File: config.mk
export PLATFORM = asap7
export DESIGN_NAME = serial_tx_piso_flat
export DESIGN_NICKNAME = d
export VERILOG_FILES = /design/src/rtl/serial_tx_piso_if.sv /design/src/rtl/serial_tx_piso.sv /design/src/flat_wrapper.sv
export SDC_FILE = /design/constraint.sdc
export NUM_CORES = 1
export LEC_CHECK = 0
export ABC_AREA = 1
export ABC_CLOCK_PERIOD_IN_PS = 173
export BUFFER_PORTS_ARGS = -buffer_cell BUFx3_ASAP7_75t_R
export CAP_MARGIN = 20
export CORE_ASPECT_RATIO = 0.6
export CORE_MARGIN = 1
export CORE_UTILIZATION = 34
export CORNER = BC
export DETAILED_ROUTE_END_ITERATION = 10
export SLEW_MARGIN = 20
export SYNTH_ARGS = -nofsm -noshare
export SYNTH_HDL_FRONTEND = slang
export SYNTH_SLANG_ARGS = --single-unit
File: constraint.sdc
# times in ps, capacitances in fF
create_clock -name clk -period 173 [get_ports clk]
set_input_delay 34.6 -clock clk [delete_from_list [all_inputs] [get_ports clk]]
set_output_delay 34.6 -clock clk [all_outputs]
set_load 2 [all_outputs]
File: src/rtl/serial_tx_piso_if.sv
// Word handshake between an upstream producer and the serial transmitter.
// The producer (master) offers data_in/valid_in; the transmitter (slave) answers with ready_out.
interface serial_tx_piso_if #(
  parameter int WIDTH = 8
);
  logic [WIDTH-1:0] data_in;
  logic             valid_in;
  logic             ready_out;

  modport master (output data_in, output valid_in, input ready_out);
  modport slave  (input data_in, input valid_in, output ready_out);
endinterface

File: src/rtl/serial_tx_piso.sv
// Parallel-in serial-out transmitter: one word per handshake, one bit per clk on sd_out.
// Define SERIAL_TX_PARITY_EN to append an even-parity bit after the payload.
module serial_tx_piso #(
  parameter int WIDTH     = 8,
  parameter bit LSB_FIRST = 1'b1
) (
  input  logic               clk,
  input  logic               reset,
  serial_tx_piso_if.slave    up,
  output logic               sd_out,
  output logic               sd_frame,
  output logic               busy,
  output logic               done
);

`ifdef SERIAL_TX_PARITY_EN
  localparam int NBITS = WIDTH + 1;
`else
  localparam int NBITS = WIDTH;
`endif
  localparam int CW = $clog2(WIDTH + 2);
  localparam logic [CW-1:0] NBITS_C = CW'(NBITS);

  typedef enum logic {IDLE, SHIFT} state_t;

  state_t           state_q, state_d;
  logic [NBITS-1:0] shreg_q, shreg_d;
  logic [CW-1:0]    cnt_q, cnt_d;
  logic             sd_q, sd_d;
  logic             frame_q, frame_d;
  logic             done_q, done_d;
  logic [NBITS-1:0] frameWord;
  logic             accept;

  // Parity always trails the payload, so its position depends on the shift direction.
`ifdef SERIAL_TX_PARITY_EN
  assign frameWord = LSB_FIRST ? {^up.data_in, up.data_in} : {up.data_in, ^up.data_in};
`else
  assign frameWord = up.data_in;
`endif

  assign up.ready_out = (state_q == IDLE) & ~reset;
  assign accept       = up.valid_in & up.ready_out;

  always_comb begin
    state_d = state_q;
    shreg_d = shreg_q;
    cnt_d   = cnt_q;
    sd_d    = sd_q;
    frame_d = frame_q;
    done_d  = 1'b0;
    case (state_q)
      IDLE: begin
        sd_d    = 1'b0;
        frame_d = 1'b0;
        if (accept) begin
          state_d = SHIFT;
          frame_d = 1'b1;
          cnt_d   = CW'(1);
          if (LSB_FIRST) begin
            sd_d    = frameWord[0];
            shreg_d = frameWord >> 1;
          end else begin
            sd_d    = frameWord[NBITS-1];
            shreg_d = frameWord << 1;
          end
        end
      end
      SHIFT: begin
        // cnt_q counts bits already shown; the edge after the last one closes the frame.
        if (cnt_q == NBITS_C) begin
          state_d = IDLE;
          sd_d    = 1'b0;
          frame_d = 1'b0;
          done_d  = 1'b1;
          cnt_d   = '0;
        end else begin
          sd_d    = LSB_FIRST ? shreg_q[0] : shreg_q[NBITS-1];
          shreg_d = LSB_FIRST ? (shreg_q >> 1) : (shreg_q << 1);
          cnt_d   = cnt_q + CW'(1);
        end
      end
      default: state_d = IDLE;
    endcase
  end

  always_ff @(posedge clk) begin
    if (reset) begin
      state_q <= IDLE;
      shreg_q <= '0;
      cnt_q   <= '0;
      sd_q    <= 1'b0;
      frame_q <= 1'b0;
      done_q  <= 1'b0;
    end else begin
      state_q <= state_d;
      shreg_q <= shreg_d;
      cnt_q   <= cnt_d;
      sd_q    <= sd_d;
      frame_q <= frame_d;
      done_q  <= done_d;
    end
  end

  assign sd_out   = sd_q;
  assign sd_frame = frame_q;
  assign done     = done_q;
  assign busy     = (state_q == SHIFT);

endmodule
File: src/flat_wrapper.sv
// flat-port wrapper written by rule: the top's interface ports become plain ports
module serial_tx_piso_flat 
#(
  parameter int WIDTH     = 8,
  parameter bit LSB_FIRST = 1'b1
)
  (clk, reset, sd_out, sd_frame, busy, done, up_data_in, up_valid_in, up_ready_out);
  serial_tx_piso_if #(.WIDTH(WIDTH)) up_i ();
  input  logic clk;
  input  logic reset;
  output logic sd_out;
  output logic sd_frame;
  output logic busy;
  output logic done;
  input wire logic [$bits(up_i.data_in)-1:0] up_data_in;
  input wire logic [$bits(up_i.valid_in)-1:0] up_valid_in;
  output wire logic [$bits(up_i.ready_out)-1:0] up_ready_out;
  assign up_i.data_in = up_data_in;
  assign up_i.valid_in = up_valid_in;
  assign up_ready_out = up_i.ready_out;
  serial_tx_piso #(.WIDTH(WIDTH), .LSB_FIRST(LSB_FIRST)) u_core (.clk(clk), .reset(reset), .up(up_i), .sd_out(sd_out), .sd_frame(sd_frame), .busy(busy), .done(done));
endmodule
File: asap7_excerpts/config.mk
# From asap7/config.mk (excerpt)
# The design's config.mk overrides what is set with ?=.
export DONT_USE_CELLS          = *x1p*_ASAP7* *xp*_ASAP7*
export DONT_USE_CELLS          += SDF* ICG*
export IO_PLACER_H             ?= M4
export IO_PLACER_V             ?= M5
export PLACE_DENSITY ?= 0.60
export MIN_ROUTING_LAYER       ?= M2
export MIN_CLK_ROUTING_LAYER   ?= M4
export MAX_ROUTING_LAYER       ?= M7
File: asap7_excerpts/tech.lef
# From asap7/lef/asap7_tech_1x_201209.lef (excerpt)
LAYER M2
  TYPE ROUTING ;
  DIRECTION HORIZONTAL ;
  WIDTH 0.018 ;
  PITCH 0.045 0.036 ;
END M2
LAYER M3
  TYPE ROUTING ;
  DIRECTION VERTICAL ;
  PITCH 0.036 ;
  WIDTH 0.018 ;
END M3
LAYER M4
  TYPE ROUTING ;
  DIRECTION HORIZONTAL ;
  PITCH 0.048 ;
  WIDTH 0.024 ;
END M4
LAYER M5
  TYPE ROUTING ;
  DIRECTION VERTICAL ;
  PITCH 0.048 ;
  WIDTH 0.024 ;
END M5
LAYER M6
  TYPE ROUTING ;
  DIRECTION HORIZONTAL ;
  PITCH 0.064 ;
  WIDTH 0.032 ;
END M6
LAYER M7
  TYPE ROUTING ;
  DIRECTION VERTICAL ;
  PITCH 0.064 ;
  WIDTH 0.032 ;
  TYPE ROUTING ;
  DIRECTION VERTICAL ;
END M7
# From asap7/lef/asap7sc7p5t_28_R_1x_220121a.lef (excerpt)
SITE asap7sc7p5t
  CLASS CORE ;
  SIZE 0.054 BY 0.270 ;
END asap7sc7p5t
File: asap7_excerpts/setRC.tcl
# From asap7/setRC.tcl (excerpt)
# Resistance in kohm and capacitance in fF, per um of wire. Final timing uses extracted values instead.
set_layer_rc -layer M2 -resistance 4.62311E-02 -capacitance 1.84542E-01
set_layer_rc -layer M3 -resistance 3.63251E-02 -capacitance 1.53955E-01
set_layer_rc -layer M4 -resistance 2.03083E-02 -capacitance 1.89434E-01
set_layer_rc -layer M5 -resistance 1.93005E-02 -capacitance 1.71593E-01
set_layer_rc -layer M6 -resistance 1.18619E-02 -capacitance 1.76146E-01
set_layer_rc -layer M7 -resistance 1.25311E-02 -capacitance 1.47030E-01
set_wire_rc -signal -resistance 3.23151E-02 -capacitance 1.73323E-01
set_wire_rc -clock -resistance 5.13971E-02 -capacitance 1.44549E-01
File: asap7_excerpts/cells.lib
/* Parts of the Liberty data used for synthesis and timing (excerpt, values as in the source). It
   holds, for a selection of cell families, the type with the most total area after synthesis of run
   1. It also covers part of the worst setup path after layout of run 1. Some of that path's arcs
   have their delay table, in full. Further tables are examples, with their first few index points
   only. Units and nominal conditions, the same in each file, are given once. Other cells,
   attributes and tables are omitted. */
/* asap7/lib/NLDM/asap7sc7p5t_AO_RVT_FF_nldm_211120.lib.gz */
library (asap7sc7p5t_AO_RVT_FF_nldm_211120) {
  delay_model : table_lookup;
  capacitive_load_unit (1,ff);
  leakage_power_unit : "1pW";
  time_unit : "1ps";
  voltage_unit : "1V";
  nom_temperature : 0;
  nom_voltage : 0.77;
  operating_conditions (PVT_0P77V_0C) {
    process : 1;
    temperature : 0;
    voltage : 0.77;
  }
  cell (AOI21x1_ASAP7_75t_R) {
    area : 0.11664;
    leakage_power () {
      value : 80.7926;
    }
    pin (Y) {
      direction : output;
      function : "(!A1 * !B) + (!A2 * !B)";
      max_capacitance : 23.04;
    }
    pin (A1) {
      direction : input;
      capacitance : 1.23979;
    }
    pin (A2) {
      direction : input;
      capacitance : 1.08977;
    }
    pin (B) {
      direction : input;
      capacitance : 1.24162;
    }
  }
}
/* asap7/lib/NLDM/asap7sc7p5t_INVBUF_RVT_FF_nldm_220122.lib.gz */
library (asap7sc7p5t_INVBUF_RVT_FF_nldm_211120) {
  lu_table_template (delay_template_7x7_x1) {
    variable_1 : input_net_transition;
    variable_2 : total_output_net_capacitance;
  }
  cell (BUFx3_ASAP7_75t_R) {
    area : 0.08748;
    pin (Y) {
      direction : output;
      function : "A";
      max_capacitance : 92.16;
      timing () {
        related_pin : "A";
        timing_sense : positive_unate;
        timing_type : combinational;
        cell_fall (delay_template_7x7_x1) {
          index_1 ("5, 10, 20, 40, 80, 160, 320");
          index_2 ("1.44, 2.88, 5.76, 11.52, 23.04, 46.08, 92.16");
          values ( \
            "12.1753, 13.7857, 16.5021, 21.2998, 30.376, 48.2728, 83.9723", \
            "13.7892, 15.4008, 18.1104, 22.91, 31.9999, 49.9048, 85.5989", \
            "16.8735, 18.4813, 21.196, 26.0084, 35.091, 52.977, 88.6855", \
            "21.4569, 23.1935, 26.0286, 30.9357, 40.0614, 57.9568, 93.6266", \
            "27.9178, 29.7985, 32.795, 37.8172, 47.0131, 64.9496, 100.498", \
            "36.7644, 38.8452, 42.1467, 47.4446, 56.6964, 74.5096, 110.114", \
            "49.6091, 51.953, 55.6697, 61.3955, 71.0156, 88.8578, 124.479" \
          );
        }
      }
    }
    pin (A) {
      direction : input;
      capacitance : 0.693513;
    }
  }
  cell (INVx11_ASAP7_75t_R) {
    area : 0.18954;
    pin (Y) {
      direction : output;
      function : "!A";
      max_capacitance : 368.64;
      timing () {
        related_pin : "A";
        timing_sense : negative_unate;
        timing_type : combinational;
        cell_rise (delay_template_7x7_x1) {
          index_1 ("5, 10, 20, 40, 80, 160, 320");
          index_2 ("5.76, 11.52, 23.04, 46.08, 92.16, 184.32, 368.64");
          values ( \
            "5.08575, 6.6661, 9.67775, 15.6818, 27.5944, 51.4156, 99.0528", \
            "6.35074, 8.24101, 11.3447, 17.3183, 29.2254, 53.0004, 100.624", \
            "8.11422, 10.6089, 14.4856, 20.7118, 32.4541, 56.3109, 104.008", \
            "10.5706, 13.7726, 19.0185, 26.9007, 39.4688, 63.3346, 110.734", \
            "14.0527, 18.3395, 25.2809, 35.7759, 51.6576, 77.0425, 124.427", \
            "19.2642, 24.9331, 33.9147, 48.0007, 68.8947, 101.248, 151.548", \
            "27.0635, 34.5173, 46.3612, 65.0545, 93.4193, 135.693, 200.426" \
          );
        }
      }
    }
    pin (A) {
      direction : input;
      capacitance : 7.03392;
    }
  }
}
/* asap7/lib/NLDM/asap7sc7p5t_OA_RVT_FF_nldm_211120.lib.gz */
library (asap7sc7p5t_OA_RVT_FF_nldm_211120) {
  cell (OAI21x1_ASAP7_75t_R) {
    area : 0.11664;
    leakage_power () {
      value : 91.5746;
    }
    pin (Y) {
      direction : output;
      function : "(!A1 * !A2) + (!B)";
      max_capacitance : 46.08;
    }
    pin (A1) {
      direction : input;
      capacitance : 1.23921;
    }
    pin (A2) {
      direction : input;
      capacitance : 1.07892;
    }
    pin (B) {
      direction : input;
      capacitance : 1.37889;
    }
  }
}
/* asap7/lib/NLDM/asap7sc7p5t_SIMPLE_RVT_FF_nldm_211120.lib.gz */
library (asap7sc7p5t_SIMPLE_RVT_FF_nldm_250407) {
  cell (NAND3x1_ASAP7_75t_R) {
    area : 0.16038;
    cell_leakage_power : 109.163;
    leakage_power () {
      value : 109.163;
    }
    pin (Y) {
      direction : output;
      function : "(!A) + (!B) + (!C)";
      max_capacitance : 46.08;
    }
    pin (A) {
      direction : input;
      capacitance : 1.42068;
    }
    pin (B) {
      direction : input;
      capacitance : 1.38196;
    }
    pin (C) {
      direction : input;
      capacitance : 1.33341;
    }
  }
}
/* asap7/lib/NLDM/asap7sc7p5t_SEQ_RVT_FF_nldm_220123.lib */
library (asap7sc7p5t_SEQ_RVT_FF_nldm_220123) {
  lu_table_template (delay_template_7x7) {
    variable_1 : input_net_transition;
    variable_2 : total_output_net_capacitance;
  }
  power_lut_template (passive_power_template_7x1) {
    variable_1 : input_transition_time;
  }
  cell (DFFHQNx1_ASAP7_75t_R) {
    area : 0.2916;
    leakage_power () {
      value : 150.698;
    }
    pin (QN) {
      direction : output;
      function : "IQN";
      max_capacitance : 46.08;
    }
    pin (CLK) {
      direction : input;
      capacitance : 0.52201;
      internal_power () {
        when : "(!D * !QN)";
        fall_power (passive_power_template_7x1) {
          index_1 ("5, 10, 20");
          values ( \
            "0.729938, 0.724046, 0.718802" \
          );
        }
      }
    }
    pin (D) {
      direction : input;
      capacitance : 0.62135;
    }
    ff (IQN,IQNN) {
      clocked_on : "CLK";
      next_state : "!D";
    }
  }
  cell (DFFHQNx2_ASAP7_75t_R) {
    area : 0.30618;
    pin (QN) {
      direction : output;
      function : "IQN";
      max_capacitance : 92.16;
      timing () {
        related_pin : "CLK";
        timing_sense : non_unate;
        timing_type : rising_edge;
        cell_fall (delay_template_7x7) {
          index_1 ("5, 10, 20, 40, 80, 160, 320");
          index_2 ("1.44, 2.88, 5.76, 11.52, 23.04, 46.08, 92.16");
          values ( \
            "39.9083, 43.9944, 50.5164, 60.307, 76.102, 104.324, 158.391", \
            "41.4538, 45.5373, 52.0612, 61.8517, 77.669, 105.848, 159.919", \
            "44.188, 48.2708, 54.794, 64.5851, 80.403, 108.583, 162.654", \
            "48.1432, 52.2227, 58.7419, 68.5314, 84.3531, 112.534, 166.609", \
            "53.3144, 57.3981, 63.9267, 73.7042, 89.5405, 117.754, 171.809", \
            "59.9845, 64.0592, 70.5744, 80.354, 96.1821, 124.364, 178.501", \
            "68.22, 72.2877, 78.7983, 88.5969, 104.403, 132.608, 186.727" \
          );
        }
      }
    }
    pin (CLK) {
      direction : input;
      capacitance : 0.521959;
    }
    pin (D) {
      direction : input;
      capacitance : 0.621553;
    }
    ff (IQN,IQNN) {
      clocked_on : "CLK";
      next_state : "!D";
    }
  }
}
Use of the excerpt's cells after synthesis of run 1

Instances and area:

| library cell                  | count | area of all instances (µm²) |
|---|---|---|
| DFFHQNx1                      | 15    | 4.374 |
| AOI21x1                       | 12    | 1.400 |
| NAND3x1                       | 6     | 0.962 |
| OAI21x1                       | 8     | 0.933 |
| INVx11                        | 1     | 0.190 |
| types not in the excerpt (17) | 59    | 5.161 |
| all cells                     | 101   | 13.020 |

Worst setup path after layout of run 1, arc by arc

Loads are pin plus wire capacitance. Wire resistance can move a delay away from a plain table lookup.

Path kind: register -> output
Launch clock arrival: 31.5 ps

Arc by arc:

| library cell | arc       | transitions  | wire delay to the input (ps) | slew at the input (ps) | fanout | output load (fF) | cell delay (ps) | arrival at the output (ps) |
|---|---|---|---|---|---|---|---|---|
| DFFHQNx2     | CLK to QN | rise to fall | 0.0                          | 19.4                   | 2      | 8.43             | 59.0            | 90.5 |
| INVx11       | A to Y    | fall to rise | 0.3                          | 36.6                   | 7      | 8.13             | 11.0            | 101.8 |
| NOR2x2       | B to Y    | rise to fall | 1.6                          | 14.9                   | 3      | 3.80             | 11.4            | 114.8 |
| BUFx3        | A to Y    | fall to fall | 0.2                          | 16.5                   | 1      | 2.25             | 16.6            | 131.6 |

Arrival: 131.8 ps
Data required time: 138.4 ps
Path slack: 6.6 ps

==> results of run 1 <==
-- cell families (layout without fill, tap and decap cells) --
logic type	after synthesis	after routing	synth area share, %
buf+inv	20	39	11.8
compound gates	31	31	26.2
simple gates	35	35	28.4
flops	15	15	33.6
-- Yosys cell counts --
| master | instances |
|---|---|
| INVx1 | 14 |
| AO21x1 | 6 |
| AND3x1 | 1 |
| NAND3x1 | 6 |
| AOI21x1 | 12 |
| OA21x2 | 4 |
| NAND2x1 | 7 |
| AND3x2 | 1 |
| OAI22x1 | 1 |
| NOR2x1 | 10 |
| BUFx12f | 2 |
| NOR2x2 | 1 |
| OAI21x1 | 8 |
| BUFx2 | 2 |
| DFFHQNx1 | 15 |
| AND2x2 | 4 |
| OR2x2 | 1 |
| AND4x1 | 1 |
| NAND2x2 | 2 |
| INVx2 | 1 |
| INVx11 | 1 |
| OR3x1 | 1 |
-- stage by stage --
step	hold WS, ps	util (%)
after global routing	10.1	42.2
after CTS	10.8	42.1
final	11.5	42.2
after global placement	46.5	41.3
after floorplan	36.1	-
after detailed placement	46.3	41.3
-- area by class of cell --
type / instances / area (um^2)
Fill cell: 195 / 21.1
Tap cell: 34 / 0.991
Sequential cell: 15 / 4.39
Clock buffer: 4 / 0.292
Inverter: 16 / 0.860
Multi-Input combinational cell: 66 / 7.12
Timing Repair Buffer: 19 / 1.72
-- worst paths after layout --
kind / start / endpoint / slack (ps) / cells past startpoint
setup / recovery: u_core.busy / up_ready_out / 7 / 3
hold / removal: reset / u_core.cnt_q[3] / 11 / 2
setup reg to reg: u_core.cnt_q[3] / u_core.shreg_q[1] / 15 / 6
hold reg to reg: u_core.sd_frame / u_core.sd_frame / 46 / 2
-- cells in the final DEF, fill, tap and decap left out, types with 6 or more instances in the layout --
cell type  instances
BUFx3             18
INVx1             14
DFFHQNx1          14
AOI21x1           12
NOR2x1            10
OAI21x1            8
NAND2x1            7
AO21x1             6
NAND3x1            6
-- critical path, cell delays in order, from the launching register on --
cell	delay (ps)
DFFHQNx2	59
INVx11	11
NOR2x2	11
BUFx3	17
-- routing by layer --
layer	track usage, %	vias to the layer above
M1	-	363
M3	7.51	50
M4	2.76	11
M7	0	-
M5	1.57	0
M2	11.9	438
M6	0	0
-- state kept, by name, indices dropped and copies added, names as in the netlist --
| signal | cells |
|---|---|
| u_core.sd_frame | 1 |
| u_core.shreg_q | 7 |
| u_core.busy | 1 |
| u_core.cnt_q | 4 |
| u_core.done | 1 |
| u_core.sd_out | 1 |
-- power breakdown --
group / internal (mW) / switching, mW / leakage (nW)
registers: 0.140 / 0.00775 / 2.49
logic: 0.0308 / 0.0412 / 6.49
clock network: 0.0309 / 0.0431 / 0.174
==> impl_metrics.toml, run 1 <==
[outcome]
outcome = "completed"

[drt]
postRouteAntennaNets = 0
viasPerCell = 5.60
wl_per_cell_um = 1.48
drt-total-wl_um = 228
drc = 0
wirelength_m2_um = 104
highest_layer = "M5"
firstDrtPassIters = 2
drt_iter0_markers = 12
dr_wl_m3_um = 89
via_count = 862
m4_length_um = 26

[cts]
cts_hold_buf = 0
cts_setup_buffers = 0
cts_tree = "done"
clkTransAtPathRegs_ps = 20
clkLatencyLatePin_ps = 32
numCtsBuffers = 3
cts_resized = 0
htreeDepth = 1
cts_buffer_depth = 2
cts_root_buffer = "BUFx2"
cts.sinks = 15

[global_route]
grt_util_all_layers_pct = 4.83
grt_pass1_wl_um = 388
grt_overflow = 0
grt_pass1_vias = 849
grt_max_degree = 15

[critical_path]
crit_required_ps = 138
cp_max_fo = 7
cp.arrival_ps = 132
setup.worst_path.class = "reg2out"
cp-end-kind = "output port"
worstSetupStartpointType = "flip-flop"

[synth]
synth_warnings = 1
synthesis.area_um2 = 13.0
synth_fp_nets = 112
synth_top_area_cell = "DFFHQNx1"
ys_types = 22
synth_cells = 101
ys_seq_area_share_pct = 33.6
synth.top_cell.area_share_pct = 33.6
synth_area_leaders = "DFFHQNx1 34%, AOI21x1 11%, NAND3x1 7.4%"
ys_ff_latch = 15
syn_area_per_cell_um2 = 0.129

[floorplanning]
dieArea_um2 = 67.8
coreArea_um2 = 36.4
top_level_ports = 16
num_rows = 17
die_h_um = 6.79
die_x_um = 9.99
initial_core_util_pct = 35.7

[power]
power_density_mw_per_mm2 = 19100
power_leakage_nw = 9.16
power.total_uw = 294
ir_worst_vdd_mv = 4.79

[finish]
nets = 132
drive_gt1_share_pct = 32.5
stdcell_area_um2 = 15.4
area_growth_pct = 18.0
antennaDiodeCount = 0
final_cells = 154

[job]
max_cap_violations = 0

[timing]
fin_ws_ps = 6.56
setup_tns_ps = 0
slew_viol_final = 0
maxSlewHeadroom_pct = 80.3
hold_viol = 0
fin_crit_sh_pct = 96.2
min_period_ps = 166
fin_skew_ps = 2.33
max_freq_ghz = 6.01
setup_viol = 0
tightest_slew_ps = 63.2
grt_setup_unrepaired = "no"

[placement]
io_buffers = 15
gp_congestion = 0.521
pre_cts_slack_ps = 11.8
dpl.hpwl_um = 188
place_area_um2 = 15.1
place_inst = 150

[worst_hold_path]
hp-class = "in2reg"
(Power assumes the default switching activity.)
==> inputs of run 2 (changes only) <==
- SETUP_SLACK_MARGIN: not set -> 15.0
==> impl_metrics.toml, run 2 (synthesis results as in run 1) <==
[cts]
cts_tree = "done"
clkLatencyLatePin_ps = 32
htreeDepth = 1
cts_root_buffer = "BUFx2"
numCtsBuffers = 3
clkTransAtPathRegs_ps = 19
cts.sinks = 15
cts_buffer_depth = 2

[global_route]
grt_pass1_wl_um = 388
grt_max_degree = 15
grt_util_all_layers_pct = 4.83
grt_pass1_vias = 844
grt_overflow = 0

[finish]
largest_register = "u_core.shreg_q"
nets = 136
layout_commonest_cell = "BUFx3"
final-seq-area_um2 = 4.39
area_growth_pct = 21.4
fillers = 197
final_util_pct = 43.4
largest_register_ffs = 7
multi_input_area_um2 = 7.12
antennaDiodeCount = 0
final_cells = 158
reg.largest.list = "u_core.shreg_q (7), u_core.cnt_q (4)"
layout_common_cells = "20 x BUFx3, 14 x INVx1, 14 x DFFHQNx1"
drive_gt1_share_pct = 34.7

[timing]
slew_viol_final = 0
tightest_slew_ps = 39.7
min_period_ps = 165
fin_skew_ps = 2.14
hold-worst-slack_ps = 11.7
fin_crit_sh_pct = 95.3
maxSlewHeadroom_pct = 87.6
setup_tns_ps = 0
grt_setup_unrepaired = "yes"
hold_viol = 0
setup_viol = 0
max_freq_ghz = 6.06
fin_ws_ps = 8.06

[critical_path]
r2r-end = "u_core.shreg_q[1]"
worstSetupStartpointType = "flip-flop"
cp-end-kind = "output port"
cp.arrival_ps = 130
r2r_slack_ps = 21
ff2ff_path_depth = 6
worstSetupStartpoint = "u_core.busy"
setup.worst_path.class = "reg2out"
worstSetupEndpoint = "up_ready_out"
rr_startpoint = "u_core.busy"
crit_required_ps = 138
cp_max_fo = 6

[floorplanning]
coreArea_um2 = 36.4
die_h_um = 6.79
die_x_um = 9.99
dieArea_um2 = 67.8
initial_core_util_pct = 35.7
num_rows = 17
top_level_ports = 16

[drt]
drc = 0
firstDrtPassIters = 2
viasPerCell = 5.61
drt-total-wl_um = 233
drt_iter0_markers = 8
via_count = 887
postRouteAntennaNets = 0
wl_per_cell_um = 1.47

[power]
p_sw_uw = 93.1
p_int_uw = 206
share_comb_of_total_power_pct = 25.8
seqPwrFrac_pct = 49.5
ir_worst_vdd_mv = 4.71
power_density_mw_per_mm2 = 18900
power.share.clock_pct = 24.7
switching_share_pct = 31.1
power_leakage_nw = 9.61

[worst_hold_path]
hp-class = "in2reg"

[placement]
place_inst = 150
pre_cts_slack_ps = 11.8
dpl.hpwl_um = 188
gp_congestion = 0.521
io_buffers = 15

[job]
max_cap_violations = 0

[outcome]
outcome = "completed"
==> run 2: cell count changes in the layout (fill, tap and decap cells not counted) <==
cell,delta
BUFx4f,+1
BUFx3,+2
BUFx6f,+1
==> run 2: critical path: stages, from the launching register on <==
cell and delay, ps:
DFFHQNx2 59, INVx11 10, NOR2x2 11, BUFx3 17
==> run 2: final cells by class <==
| class | instances | area share [%] |
|---|---|---|
| multi-input cells | 66 | 45.0 |
| flip-flops and latches | 15 | 27.8 |
| repair buffers | 23 | 13.7 |
| well taps | 34 | 6.27 |
| inverters | 16 | 5.44 |
| clock buffers | 4 | 1.85 |
==> run 2: timing repair <==
action | in CTS | in global routing
pin swaps | 1 | 0
resized for setup | 1 | 1
hold buffers | 0 | 0
setup buffers | 1 | 3
endpoints found under the setup margin | 9 | 8
==> run 2: worst min-delay path by stage <==
stage                                from           endpoint  slack, ps  cells past startpoint
after CTS                           reset    u_core.cnt_q[3]         11                      2
after detailed placement  u_core.sd_frame    u_core.sd_frame         46                      2
after global placement    u_core.sd_frame    u_core.sd_frame         47                      2
final                       up_data_in[7]  u_core.shreg_q[6]         12                      3
after global routing        up_data_in[7]  u_core.shreg_q[6]         10                      3
after floorplan             up_data_in[7]  u_core.shreg_q[6]         36                      2
==> run 2: through the flow <==
stage / power (mW) / area [um^2]
2_1_floorplan: 0.212 / 13.0
3_3_place_gp: 0.225 / 15.1
3_5_place_dp: 0.226 / 15.1
4_1_cts: 0.297 / 15.5
5_1_grt: 0.309 / 15.8
6_report: 0.299 / 15.8
==> run 2: power groups by stage <==
stage / logic [mW] / clock network, mW / registers [mW]
6_report: 0.0770 / 0.0739 / 0.148
5_1_grt: 0.0808 / 0.0799 / 0.148
4_1_cts: 0.0734 / 0.0756 / 0.148
3_5_place_dp: 0.0726 / 0 / 0.153
3_3_place_gp: 0.0723 / 0 / 0.153
2_1_floorplan: 0.0613 / 0 / 0.151
==> run 2: layer usage <==
metal	part of all wire, %	up-vias	track usage (%)	wire length [um]
M6	0	0	0	0
M7	0	-	0	0
M5	3.4	0	1.57	8
M2	46	458	11.9	107
M4	10	11	2.76	24
M3	40	47	7.51	93
M1	-	371	-	-
